--- src/rtl/execute_stage_md.sv ---
// Registered MIPS execute stage: ALU, jump redirect, EX/MEM output register,
// and an iterative multiply/divide unit with HI/LO.
module execute_stage_md #(
  parameter int unsigned DWIDTH       = 32,
  parameter int unsigned PC_WIDTH     = 32,
  parameter int unsigned IMM_WIDTH    = 16,
  parameter int unsigned OPCODE_WIDTH = 6,
  parameter int unsigned FUNCT_WIDTH  = 6,
  parameter int unsigned JUMP_WIDTH   = 26
) (
  input  logic                    es_i_clk,
  input  logic                    es_i_rst_n,
  input  logic                    es_i_ce,
  input  logic                    es_i_stall,
  input  logic                    es_i_flush,
  input  logic                    es_i_jr,
  input  logic                    es_i_jal,
  input  logic [JUMP_WIDTH-1:0]   es_i_jal_addr,
  input  logic [PC_WIDTH-1:0]     es_i_pc,
  input  logic                    es_i_alu_src,
  input  logic [IMM_WIDTH-1:0]    es_i_imm,
  input  logic [OPCODE_WIDTH-1:0] es_i_alu_op,
  input  logic [FUNCT_WIDTH-1:0]  es_i_alu_funct,
  input  logic [DWIDTH-1:0]       es_i_data_rs,
  input  logic [DWIDTH-1:0]       es_i_data_rt,
  output logic                    es_o_ce,
  output logic [OPCODE_WIDTH-1:0] es_o_opcode,
  output logic [DWIDTH-1:0]       es_o_alu_value,
  output logic                    es_o_change_pc,
  output logic [PC_WIDTH-1:0]     es_o_alu_pc,
  output logic                    es_o_stall,
  output logic                    es_o_md_busy
);

  localparam int unsigned CntW  = $clog2(DWIDTH);
  localparam int unsigned PcHiW = PC_WIDTH - JUMP_WIDTH - 2;
  localparam int unsigned ExtW  = DWIDTH - IMM_WIDTH;

  localparam logic [FUNCT_WIDTH-1:0] FnSllv  = FUNCT_WIDTH'(6'h04);
  localparam logic [FUNCT_WIDTH-1:0] FnSrlv  = FUNCT_WIDTH'(6'h06);
  localparam logic [FUNCT_WIDTH-1:0] FnSrav  = FUNCT_WIDTH'(6'h07);
  localparam logic [FUNCT_WIDTH-1:0] FnJr    = FUNCT_WIDTH'(6'h08);
  localparam logic [FUNCT_WIDTH-1:0] FnMfhi  = FUNCT_WIDTH'(6'h10);
  localparam logic [FUNCT_WIDTH-1:0] FnMthi  = FUNCT_WIDTH'(6'h11);
  localparam logic [FUNCT_WIDTH-1:0] FnMflo  = FUNCT_WIDTH'(6'h12);
  localparam logic [FUNCT_WIDTH-1:0] FnMtlo  = FUNCT_WIDTH'(6'h13);
  localparam logic [FUNCT_WIDTH-1:0] FnMult  = FUNCT_WIDTH'(6'h18);
  localparam logic [FUNCT_WIDTH-1:0] FnMultu = FUNCT_WIDTH'(6'h19);
  localparam logic [FUNCT_WIDTH-1:0] FnDiv   = FUNCT_WIDTH'(6'h1A);
  localparam logic [FUNCT_WIDTH-1:0] FnDivu  = FUNCT_WIDTH'(6'h1B);
  localparam logic [FUNCT_WIDTH-1:0] FnAdd   = FUNCT_WIDTH'(6'h20);
  localparam logic [FUNCT_WIDTH-1:0] FnAddu  = FUNCT_WIDTH'(6'h21);
  localparam logic [FUNCT_WIDTH-1:0] FnSub   = FUNCT_WIDTH'(6'h22);
  localparam logic [FUNCT_WIDTH-1:0] FnSubu  = FUNCT_WIDTH'(6'h23);
  localparam logic [FUNCT_WIDTH-1:0] FnAnd   = FUNCT_WIDTH'(6'h24);
  localparam logic [FUNCT_WIDTH-1:0] FnOr    = FUNCT_WIDTH'(6'h25);
  localparam logic [FUNCT_WIDTH-1:0] FnXor   = FUNCT_WIDTH'(6'h26);
  localparam logic [FUNCT_WIDTH-1:0] FnNor   = FUNCT_WIDTH'(6'h27);
  localparam logic [FUNCT_WIDTH-1:0] FnSlt   = FUNCT_WIDTH'(6'h2A);
  localparam logic [FUNCT_WIDTH-1:0] FnSltu  = FUNCT_WIDTH'(6'h2B);

  localparam logic [OPCODE_WIDTH-1:0] OpBeq   = OPCODE_WIDTH'(6'h04);
  localparam logic [OPCODE_WIDTH-1:0] OpBne   = OPCODE_WIDTH'(6'h05);
  localparam logic [OPCODE_WIDTH-1:0] OpSlti  = OPCODE_WIDTH'(6'h0A);
  localparam logic [OPCODE_WIDTH-1:0] OpSltiu = OPCODE_WIDTH'(6'h0B);
  localparam logic [OPCODE_WIDTH-1:0] OpAndi  = OPCODE_WIDTH'(6'h0C);
  localparam logic [OPCODE_WIDTH-1:0] OpOri   = OPCODE_WIDTH'(6'h0D);
  localparam logic [OPCODE_WIDTH-1:0] OpXori  = OPCODE_WIDTH'(6'h0E);
  localparam logic [OPCODE_WIDTH-1:0] OpLui   = OPCODE_WIDTH'(6'h0F);

  typedef enum logic [1:0] {StIdle, StMul, StDiv} md_state_e;

  // State
  md_state_e                state_q, state_d;
  logic [CntW-1:0]          cnt_q, cnt_d;
  logic [DWIDTH-1:0]        mcand_q, mcand_d;  // multiplicand / divisor magnitude
  logic [DWIDTH-1:0]        acc_q, acc_d;      // product high half / partial remainder
  logic [DWIDTH-1:0]        shf_q, shf_d;      // multiplier / dividend -> quotient
  logic                     neg_res_q, neg_res_d;
  logic                     neg_rem_q, neg_rem_d;
  logic                     div0_q, div0_d;
  logic [DWIDTH-1:0]        hi_q, hi_d, lo_q, lo_d;
  logic                     ce_q, ce_d, change_pc_q, change_pc_d;
  logic [OPCODE_WIDTH-1:0]  opcode_q, opcode_d;
  logic [DWIDTH-1:0]        value_q, value_d;
  logic [PC_WIDTH-1:0]      alu_pc_q, alu_pc_d;

  // Decode
  logic is_rtype, is_mul, is_div, md_start, md_signed, is_mthi, is_mtlo, md_funct;
  logic busy, accept, logic_imm;

  assign is_rtype  = (es_i_alu_op == '0);
  assign is_mul    = is_rtype & (es_i_alu_funct == FnMult | es_i_alu_funct == FnMultu);
  assign is_div    = is_rtype & (es_i_alu_funct == FnDiv | es_i_alu_funct == FnDivu);
  assign md_start  = is_mul | is_div;
  assign md_signed = is_rtype & (es_i_alu_funct == FnMult | es_i_alu_funct == FnDiv);
  assign is_mthi   = is_rtype & (es_i_alu_funct == FnMthi);
  assign is_mtlo   = is_rtype & (es_i_alu_funct == FnMtlo);
  assign md_funct  = es_i_alu_funct inside {FnMfhi, FnMthi, FnMflo, FnMtlo,
                                            FnMult, FnMultu, FnDiv, FnDivu};
  assign logic_imm = es_i_alu_op inside {OpAndi, OpOri, OpXori};

  assign busy         = (state_q != StIdle);
  assign es_o_md_busy = busy;
  // Only HI/LO users wait on the unit; everything else flows past it.
  assign es_o_stall   = es_i_ce & busy & md_funct;
  assign accept       = es_i_ce & ~es_i_flush & ~es_i_stall & ~es_o_stall;

  // Operands
  logic [DWIDTH-1:0]   imm_sext, imm_zext, op_b, alu_result;
  logic [CntW-1:0]     shamt;
  logic [PC_WIDTH-1:0] jal_target;
  logic [DWIDTH-1:0]   jal_ret;

  assign imm_sext   = {{ExtW{es_i_imm[IMM_WIDTH-1]}}, es_i_imm};
  assign imm_zext   = {{ExtW{1'b0}}, es_i_imm};
  assign op_b       = !es_i_alu_src ? es_i_data_rt : (logic_imm ? imm_zext : imm_sext);
  assign shamt      = es_i_data_rs[CntW-1:0];
  assign jal_target = {es_i_pc[PC_WIDTH-1 -: PcHiW], es_i_jal_addr, 2'b00};
  assign jal_ret    = DWIDTH'(es_i_pc + PC_WIDTH'(8));

  // ALU result for the presented instruction
  always_comb begin
    alu_result = '0;
    if (is_rtype) begin
      case (es_i_alu_funct)
        FnSllv:        alu_result = es_i_data_rt << shamt;
        FnSrlv:        alu_result = es_i_data_rt >> shamt;
        FnSrav:        alu_result = $signed(es_i_data_rt) >>> shamt;
        FnJr:          alu_result = es_i_data_rs;
        FnMfhi:        alu_result = hi_q;
        FnMflo:        alu_result = lo_q;
        FnAdd, FnAddu: alu_result = es_i_data_rs + es_i_data_rt;
        FnSub, FnSubu: alu_result = es_i_data_rs - es_i_data_rt;
        FnAnd:         alu_result = es_i_data_rs & es_i_data_rt;
        FnOr:          alu_result = es_i_data_rs | es_i_data_rt;
        FnXor:         alu_result = es_i_data_rs ^ es_i_data_rt;
        FnNor:         alu_result = ~(es_i_data_rs | es_i_data_rt);
        FnSlt:         alu_result = DWIDTH'($signed(es_i_data_rs) < $signed(es_i_data_rt));
        FnSltu:        alu_result = DWIDTH'(es_i_data_rs < es_i_data_rt);
        default:       alu_result = '0;
      endcase
    end else begin
      case (es_i_alu_op)
        OpSlti:       alu_result = DWIDTH'($signed(es_i_data_rs) < $signed(op_b));
        OpSltiu:      alu_result = DWIDTH'(es_i_data_rs < op_b);
        OpAndi:       alu_result = es_i_data_rs & op_b;
        OpOri:        alu_result = es_i_data_rs | op_b;
        OpXori:       alu_result = es_i_data_rs ^ op_b;
        OpLui:        alu_result = imm_zext << 16;
        OpBeq, OpBne: alu_result = es_i_data_rs - op_b;
        default:      alu_result = es_i_data_rs + op_b;  // addi/addiu and address generation
      endcase
    end
  end

  // EX/MEM register next state: flush kills, stall holds, otherwise load or bubble
  always_comb begin
    ce_d        = ce_q;
    opcode_d    = opcode_q;
    value_d     = value_q;
    change_pc_d = change_pc_q;
    alu_pc_d    = alu_pc_q;
    if (es_i_flush || (!es_i_stall && !accept)) begin
      ce_d        = 1'b0;
      opcode_d    = '0;
      value_d     = '0;
      change_pc_d = 1'b0;
      alu_pc_d    = '0;
    end else if (!es_i_stall) begin
      ce_d        = 1'b1;
      opcode_d    = es_i_alu_op;
      change_pc_d = es_i_jal | es_i_jr;
      alu_pc_d    = es_i_jal ? jal_target : (es_i_jr ? PC_WIDTH'(es_i_data_rs) : '0);
      if (es_i_jal)                          value_d = jal_ret;
      else if (md_start | is_mthi | is_mtlo) value_d = '0;
      else                                   value_d = alu_result;
    end
  end

  // One mul/div iteration and the sign-corrected final results
  logic [DWIDTH:0]     mul_sum, div_shift;
  logic [DWIDTH-1:0]   mul_acc, mul_shf, div_rem, div_quo, quot_fix, rem_fix, mag_a, mag_b;
  logic [2*DWIDTH-1:0] prod, prod_fix;
  logic                div_ge, last, sign_a, sign_b;

  assign mul_sum   = {1'b0, acc_q} + {1'b0, (shf_q[0] ? mcand_q : '0)};
  assign mul_acc   = mul_sum[DWIDTH:1];
  assign mul_shf   = {mul_sum[0], shf_q[DWIDTH-1:1]};
  assign div_shift = {acc_q, shf_q[DWIDTH-1]};
  assign div_ge    = (div_shift >= {1'b0, mcand_q});
  // When div_ge holds the difference is below the divisor, so it fits in DWIDTH bits.
  assign div_rem   = div_ge ? (div_shift[DWIDTH-1:0] - mcand_q) : div_shift[DWIDTH-1:0];
  assign div_quo   = {shf_q[DWIDTH-2:0], div_ge};
  assign prod      = {mul_acc, mul_shf};
  assign prod_fix  = neg_res_q ? -prod : prod;
  assign quot_fix  = div0_q ? '1 : (neg_res_q ? -div_quo : div_quo);
  assign rem_fix   = neg_rem_q ? -div_rem : div_rem;
  assign last      = (cnt_q == CntW'(DWIDTH - 1));

  // Magnitudes as unsigned values: the most-negative operand maps exactly to 2^(DWIDTH-1).
  assign sign_a = md_signed & es_i_data_rs[DWIDTH-1];
  assign sign_b = md_signed & es_i_data_rt[DWIDTH-1];
  assign mag_a  = sign_a ? -es_i_data_rs : es_i_data_rs;
  assign mag_b  = sign_b ? -es_i_data_rt : es_i_data_rt;

  // Mul/div FSM and HI/LO next state
  always_comb begin
    state_d   = state_q;
    cnt_d     = cnt_q;
    mcand_d   = mcand_q;
    acc_d     = acc_q;
    shf_d     = shf_q;
    neg_res_d = neg_res_q;
    neg_rem_d = neg_rem_q;
    div0_d    = div0_q;
    hi_d      = hi_q;
    lo_d      = lo_q;
    case (state_q)
      StIdle: begin
        if (accept && md_start) begin
          state_d   = is_mul ? StMul : StDiv;
          cnt_d     = '0;
          mcand_d   = mag_b;
          acc_d     = '0;
          shf_d     = mag_a;
          neg_res_d = sign_a ^ sign_b;
          neg_rem_d = sign_a;
          div0_d    = (es_i_data_rt == '0);
        end
        if (accept && is_mthi) hi_d = es_i_data_rs;
        if (accept && is_mtlo) lo_d = es_i_data_rs;
      end
      StMul: begin
        acc_d = mul_acc;
        shf_d = mul_shf;
        cnt_d = cnt_q + CntW'(1);
        if (last) begin
          hi_d    = prod_fix[2*DWIDTH-1:DWIDTH];
          lo_d    = prod_fix[DWIDTH-1:0];
          state_d = StIdle;
        end
      end
      StDiv: begin
        acc_d = div_rem;
        shf_d = div_quo;
        cnt_d = cnt_q + CntW'(1);
        if (last) begin
          hi_d    = rem_fix;
          lo_d    = quot_fix;
          state_d = StIdle;
        end
      end
      default: state_d = StIdle;
    endcase
    // An aborted operation leaves HI/LO untouched, even on its final iteration.
    if (es_i_flush && busy) begin
      state_d = StIdle;
      hi_d    = hi_q;
      lo_d    = lo_q;
    end
  end

  // EX/MEM output register
  always_ff @(posedge es_i_clk or negedge es_i_rst_n) begin
    if (!es_i_rst_n) begin
      ce_q        <= 1'b0;
      opcode_q    <= '0;
      value_q     <= '0;
      change_pc_q <= 1'b0;
      alu_pc_q    <= '0;
    end else begin
      ce_q        <= ce_d;
      opcode_q    <= opcode_d;
      value_q     <= value_d;
      change_pc_q <= change_pc_d;
      alu_pc_q    <= alu_pc_d;
    end
  end

  // Mul/div datapath, FSM and HI/LO registers
  always_ff @(posedge es_i_clk or negedge es_i_rst_n) begin
    if (!es_i_rst_n) begin
      state_q   <= StIdle;
      cnt_q     <= '0;
      mcand_q   <= '0;
      acc_q     <= '0;
      shf_q     <= '0;
      neg_res_q <= 1'b0;
      neg_rem_q <= 1'b0;
      div0_q    <= 1'b0;
      hi_q      <= '0;
      lo_q      <= '0;
    end else begin
      state_q   <= state_d;
      cnt_q     <= cnt_d;
      mcand_q   <= mcand_d;
      acc_q     <= acc_d;
      shf_q     <= shf_d;
      neg_res_q <= neg_res_d;
      neg_rem_q <= neg_rem_d;
      div0_q    <= div0_d;
      hi_q      <= hi_d;
      lo_q      <= lo_d;
    end
  end

  assign es_o_ce        = ce_q;
  assign es_o_opcode    = opcode_q;
  assign es_o_alu_value = value_q;
  assign es_o_change_pc = change_pc_q;
  assign es_o_alu_pc    = alu_pc_q;

endmodule

--- config.mk ---
export PLATFORM = asap7
export DESIGN_NAME = execute_stage_md
export DESIGN_NICKNAME = d
export VERILOG_FILES = /design/src/rtl/execute_stage_md.sv
export SDC_FILE = /design/constraint.sdc
export NUM_CORES = 2
export LEC_CHECK = 0
export ABC_CLOCK_PERIOD_IN_PS = 1060
export BUFFER_PORTS_ARGS = -buffer_cell BUFx2_ASAP7_75t_R
export CAP_MARGIN = 40
export CORE_MARGIN = 1
export CORE_UTILIZATION = 44
export CORNER = TC
export CTS_BUF_LIST = BUFx8_ASAP7_75t_R
export DETAILED_ROUTE_END_ITERATION = 10
export PLACE_DENSITY = 0.61
export SYNTH_ARGS = -nofsm -noshare
export SYNTH_HDL_FRONTEND = slang
export SYNTH_SLANG_ARGS = --single-unit
--- constraint.sdc ---
# times in ps, capacitances in fF
create_clock -name es_i_clk -period 1060 [get_ports es_i_clk]
set_input_delay 53 -clock es_i_clk [delete_from_list [all_inputs] [get_ports es_i_clk]]
set_output_delay 53 -clock es_i_clk [all_outputs]
set_load 1 [all_outputs]
==> results.sh <==
export IMPL_status="complete, no violations"
export IMPL_firstDrtPassIters=5
export IMPL_synthFlopType="DFFASRHQNx1"
export IMPL_slew_violations=0
export IMPL_skew_ps=10.8
export IMPL_relSlewSlack_pct=14.7
export IMPL_r2r_start="acc_q[7]"
export IMPL_p_per_area_nw_per_um2=1460
export IMPL_synth_distinct_cells=43
export IMPL_cts_root_buf="BUFx8"
export IMPL_die_x_um=39.4
export IMPL_fp_coreArea_um2=1390
export IMPL_cpMaxStageDelayCell="DFFASRHQNx1"
export IMPL_grt_overflow=0
export IMPL_clkLatencyLatePin_ps=95
export IMPL_totalWireLength_mm=23.2
export IMPL_routed_via_density=9.85
export IMPL_place_ws_ps=260
export IMPL_path_max_fanout=28
export IMPL_grt_usage_pct=17.0
export IMPL_place_gp_congestion=0.683
export IMPL_cts_inserted_buffers=37
export IMPL_yosysWarnings=1
export IMPL_final_cell_area_um2=639
export IMPL_grt_max_degree=102
export IMPL_reg2reg_to="hi_q[26]"
export IMPL_drt_antenna_violating_nets=0
export IMPL_worst_pin_slew_ps=273
export IMPL_utilization_pct=45.9
export IMPL_numPortBuffers=231
export IMPL_drcViolationCount=0
export IMPL_stdcell_count=5813
export IMPL_synth_area_um2=617
export IMPL_dieArea_um2=1550
export IMPL_clk_pin_slew_ps=15
export IMPL_setup_viol=0
export IMPL_ys_seq_elements=242
export IMPL_timing_hold_ws_ps=0.280
export IMPL_peakVddDrop_mv=1.04
export IMPL_drt_initial_drc_count=1763
export IMPL_drive_gt1_share_pct=40.0
export IMPL_first_global_vias=46600
export IMPL_fin_crit_sh_pct=76.7
export IMPL_post_cts_repair_setup_buffers=0
export IMPL_synthCells=5304
export IMPL_grt_first_pass_wirelength_mm=32.0
export IMPL_final_setup_tns_ps=0
export IMPL_tritoncts="done"
export IMPL_ys_seq_area_share_pct=14.9
export IMPL_r2r_slack_ps=247
export IMPL_fp_row_count=138
export IMPL_antennaDiodeCount=0
export IMPL_fmax_mhz=1230
export IMPL_hp_class="input pin to asynchronous set/reset pin"
export IMPL_hpwl_mm=17.7
export IMPL_cp_arrival_ps=887
export IMPL_wl_per_cell_um=4.00
export IMPL_initial_core_util_pct=44.3
export IMPL_place_area_um2=625
export IMPL_ios=232
export IMPL_start_kind="flop"
export IMPL_num_vias=57300
export IMPL_rsz0062_at_grt="no"
export IMPL_ys_async_sr_fraction_pct=100
export IMPL_min_period_ps=813
export IMPL_critPathKind="flop to flop"
export IMPL_rr_worst_depth=13
export IMPL_h_tree_depth=2
export IMPL_required_ps=1134
export IMPL_dp_cells=5697
export IMPL_syn_to_final_growth_pct=3.72
export IMPL_critPathMaxStageDelay_ps=121
export IMPL_hold_viol=0
export IMPL_finalNetCount=5602
export IMPL_power_mw=0.932
export IMPL_synth_area_per_cell_um2=0.116
export IMPL_die_y_um=39.4
export IMPL_ctsLongestPathBuffers=3
export IMPL_endpoint_kind="flop"
export IMPL_p_leak_nw=584
export IMPL_cp_cell_sequence="XNOR2x2 > AND4x1 > AND5x1 > AO21x1 > NOR2x1 > OA21x2 > NAND2x1 > AO221x1 > OR5x1 > OR4x1 > OR5x1 > NAND2x1 > OA31x2"
export IMPL_finalWorstSetupSlack_ps=247
export IMPL_max_cap_violations=0
export IMPL_clock_sinks=242
export IMPL_nFillCells=7606
area by class of cell:
type / instances / area (µm²) / share of cell area [%]
tie cells: 242 / 10.6 / 1.66
well taps: 346 / 10.1 / 1.58
inverters: 342 / 15.0 / 2.34
clock buffers: 44 / 7.70 / 1.20
multi-input cells: 4240 / 475 / 74.3
flip-flops and latches: 242 / 91.7 / 14.3
repair buffers: 333 / 27.6 / 4.31
clock inverters: 24 / 1.94 / 0.303
cell usage in the layout (no fill, tap or decap), types with 42 or more instances in the layout:
master,synthesis,routed
AOI211x1,42,42
XOR2x2,99,99
OR2x2,153,153
AND4x1,90,90
OR3x1,163,163
AND2x2,353,353
AO32x1,74,74
OR4x1,70,70
DFFASRHQNx1,242,242
MAJx2,114,114
TIEHIx1,1,242
OA22x2,49,49
AO21x1,557,556
OA21x2,349,349
AOI22x1,44,44
INVx1,342,352
AO22x1,46,46
OAI21x1,115,115
BUFx2,476,272
AO221x1,185,185
XNOR2x2,369,369
OA211x2,202,202
AOI21x1,154,154
AND3x1,212,212
BUFx8,0,45
NAND2x1,307,307
BUFx3,3,47
NOR2x1,239,239
repair_timing:
item | 4_1_cts | 5_1_grt
gates resized for setup | 0 | 0
endpoints found under the hold margin | 128 | 0
endpoints found under the setup margin | 0 | 0
hold buffers | 45 | 0
cell usage after synthesis, drive strengths merged (163+ instances only):
cell       number  area share, %
AO21          557            7.9
BUF           479            5.7
XNOR2         370            9.6
AND2          353            5.0
OA21          349            5.8
INV           342            2.4
NAND2         307            4.4
DFFASRHQN     242             15
NOR2          239            3.4
AND3          212            3.0
OA211         202            3.8
AO221         185            4.4
OR3           163            2.3
state kept, by name, summed over array words and instances, names as in the netlist:
name	cells
neg_res_q	1
mcand_q	32
es_o_alu_pc	32
cnt_q	5
es_o_opcode	6
shf_q	32
state_q	2
neg_rem_q	1
es_o_ce	1
lo_q	32
acc_q	32
div0_q	1
es_o_alu_value	32
hi_q	32
es_o_change_pc	1
cells by family after synthesis:
group / count (synthesis) / share of synthesized area [%]
AO/OA/AOI/OAI: 1963 / 37.1
XOR/XNOR: 469 / 12.2
adder cells (fa/ha/maj): 120 / 2.62
buffers and inverters: 821 / 8.10
flip-flops: 242 / 14.9
other: 1 / 0.00709
AND/OR/NAND/NOR: 1688 / 25.1
metal layers:
metal  GRT usage (%)  vias to the layer above  wire (µm)
M7                 0                        -          0
M6                 0                        2         13
M5              4.82                       14       1060
M4              6.82                      479       3930
M3              32.3                     5601      10500
M2              39.3                    31900       7690
M1                 -                    19300          -
power by group:
group	leakage (nW)	switching (mW)	internal, mW	total [mW]
sequential	41.8	0.00729	0.200	0.208
combinational	530	0.248	0.202	0.450
clock	12.0	0.127	0.147	0.274
worst max-delay path, delay by kind of cell (launching register included):
kind	cells	cell delay, ps
AND/OR/NAND/NOR	8	419
XOR/XNOR	1	59
flip-flops	1	121
AO/OA/AOI/OAI	4	185
worst max-delay path by stage:
stage / startpoint / end / slack (ps) / depth (start not counted)
2_1_floorplan: shf_q[0] / hi_q[31] / 251 / 21
3_3_place_gp: acc_q[7] / hi_q[26] / 269 / 13
3_5_place_dp: acc_q[7] / hi_q[26] / 260 / 13
4_1_cts: acc_q[7] / hi_q[26] / 258 / 13
5_1_grt: acc_q[7] / hi_q[26] / 236 / 13
6_report: acc_q[7] / hi_q[26] / 247 / 13
No activity file was read; power rests on OpenSTA's default activity.
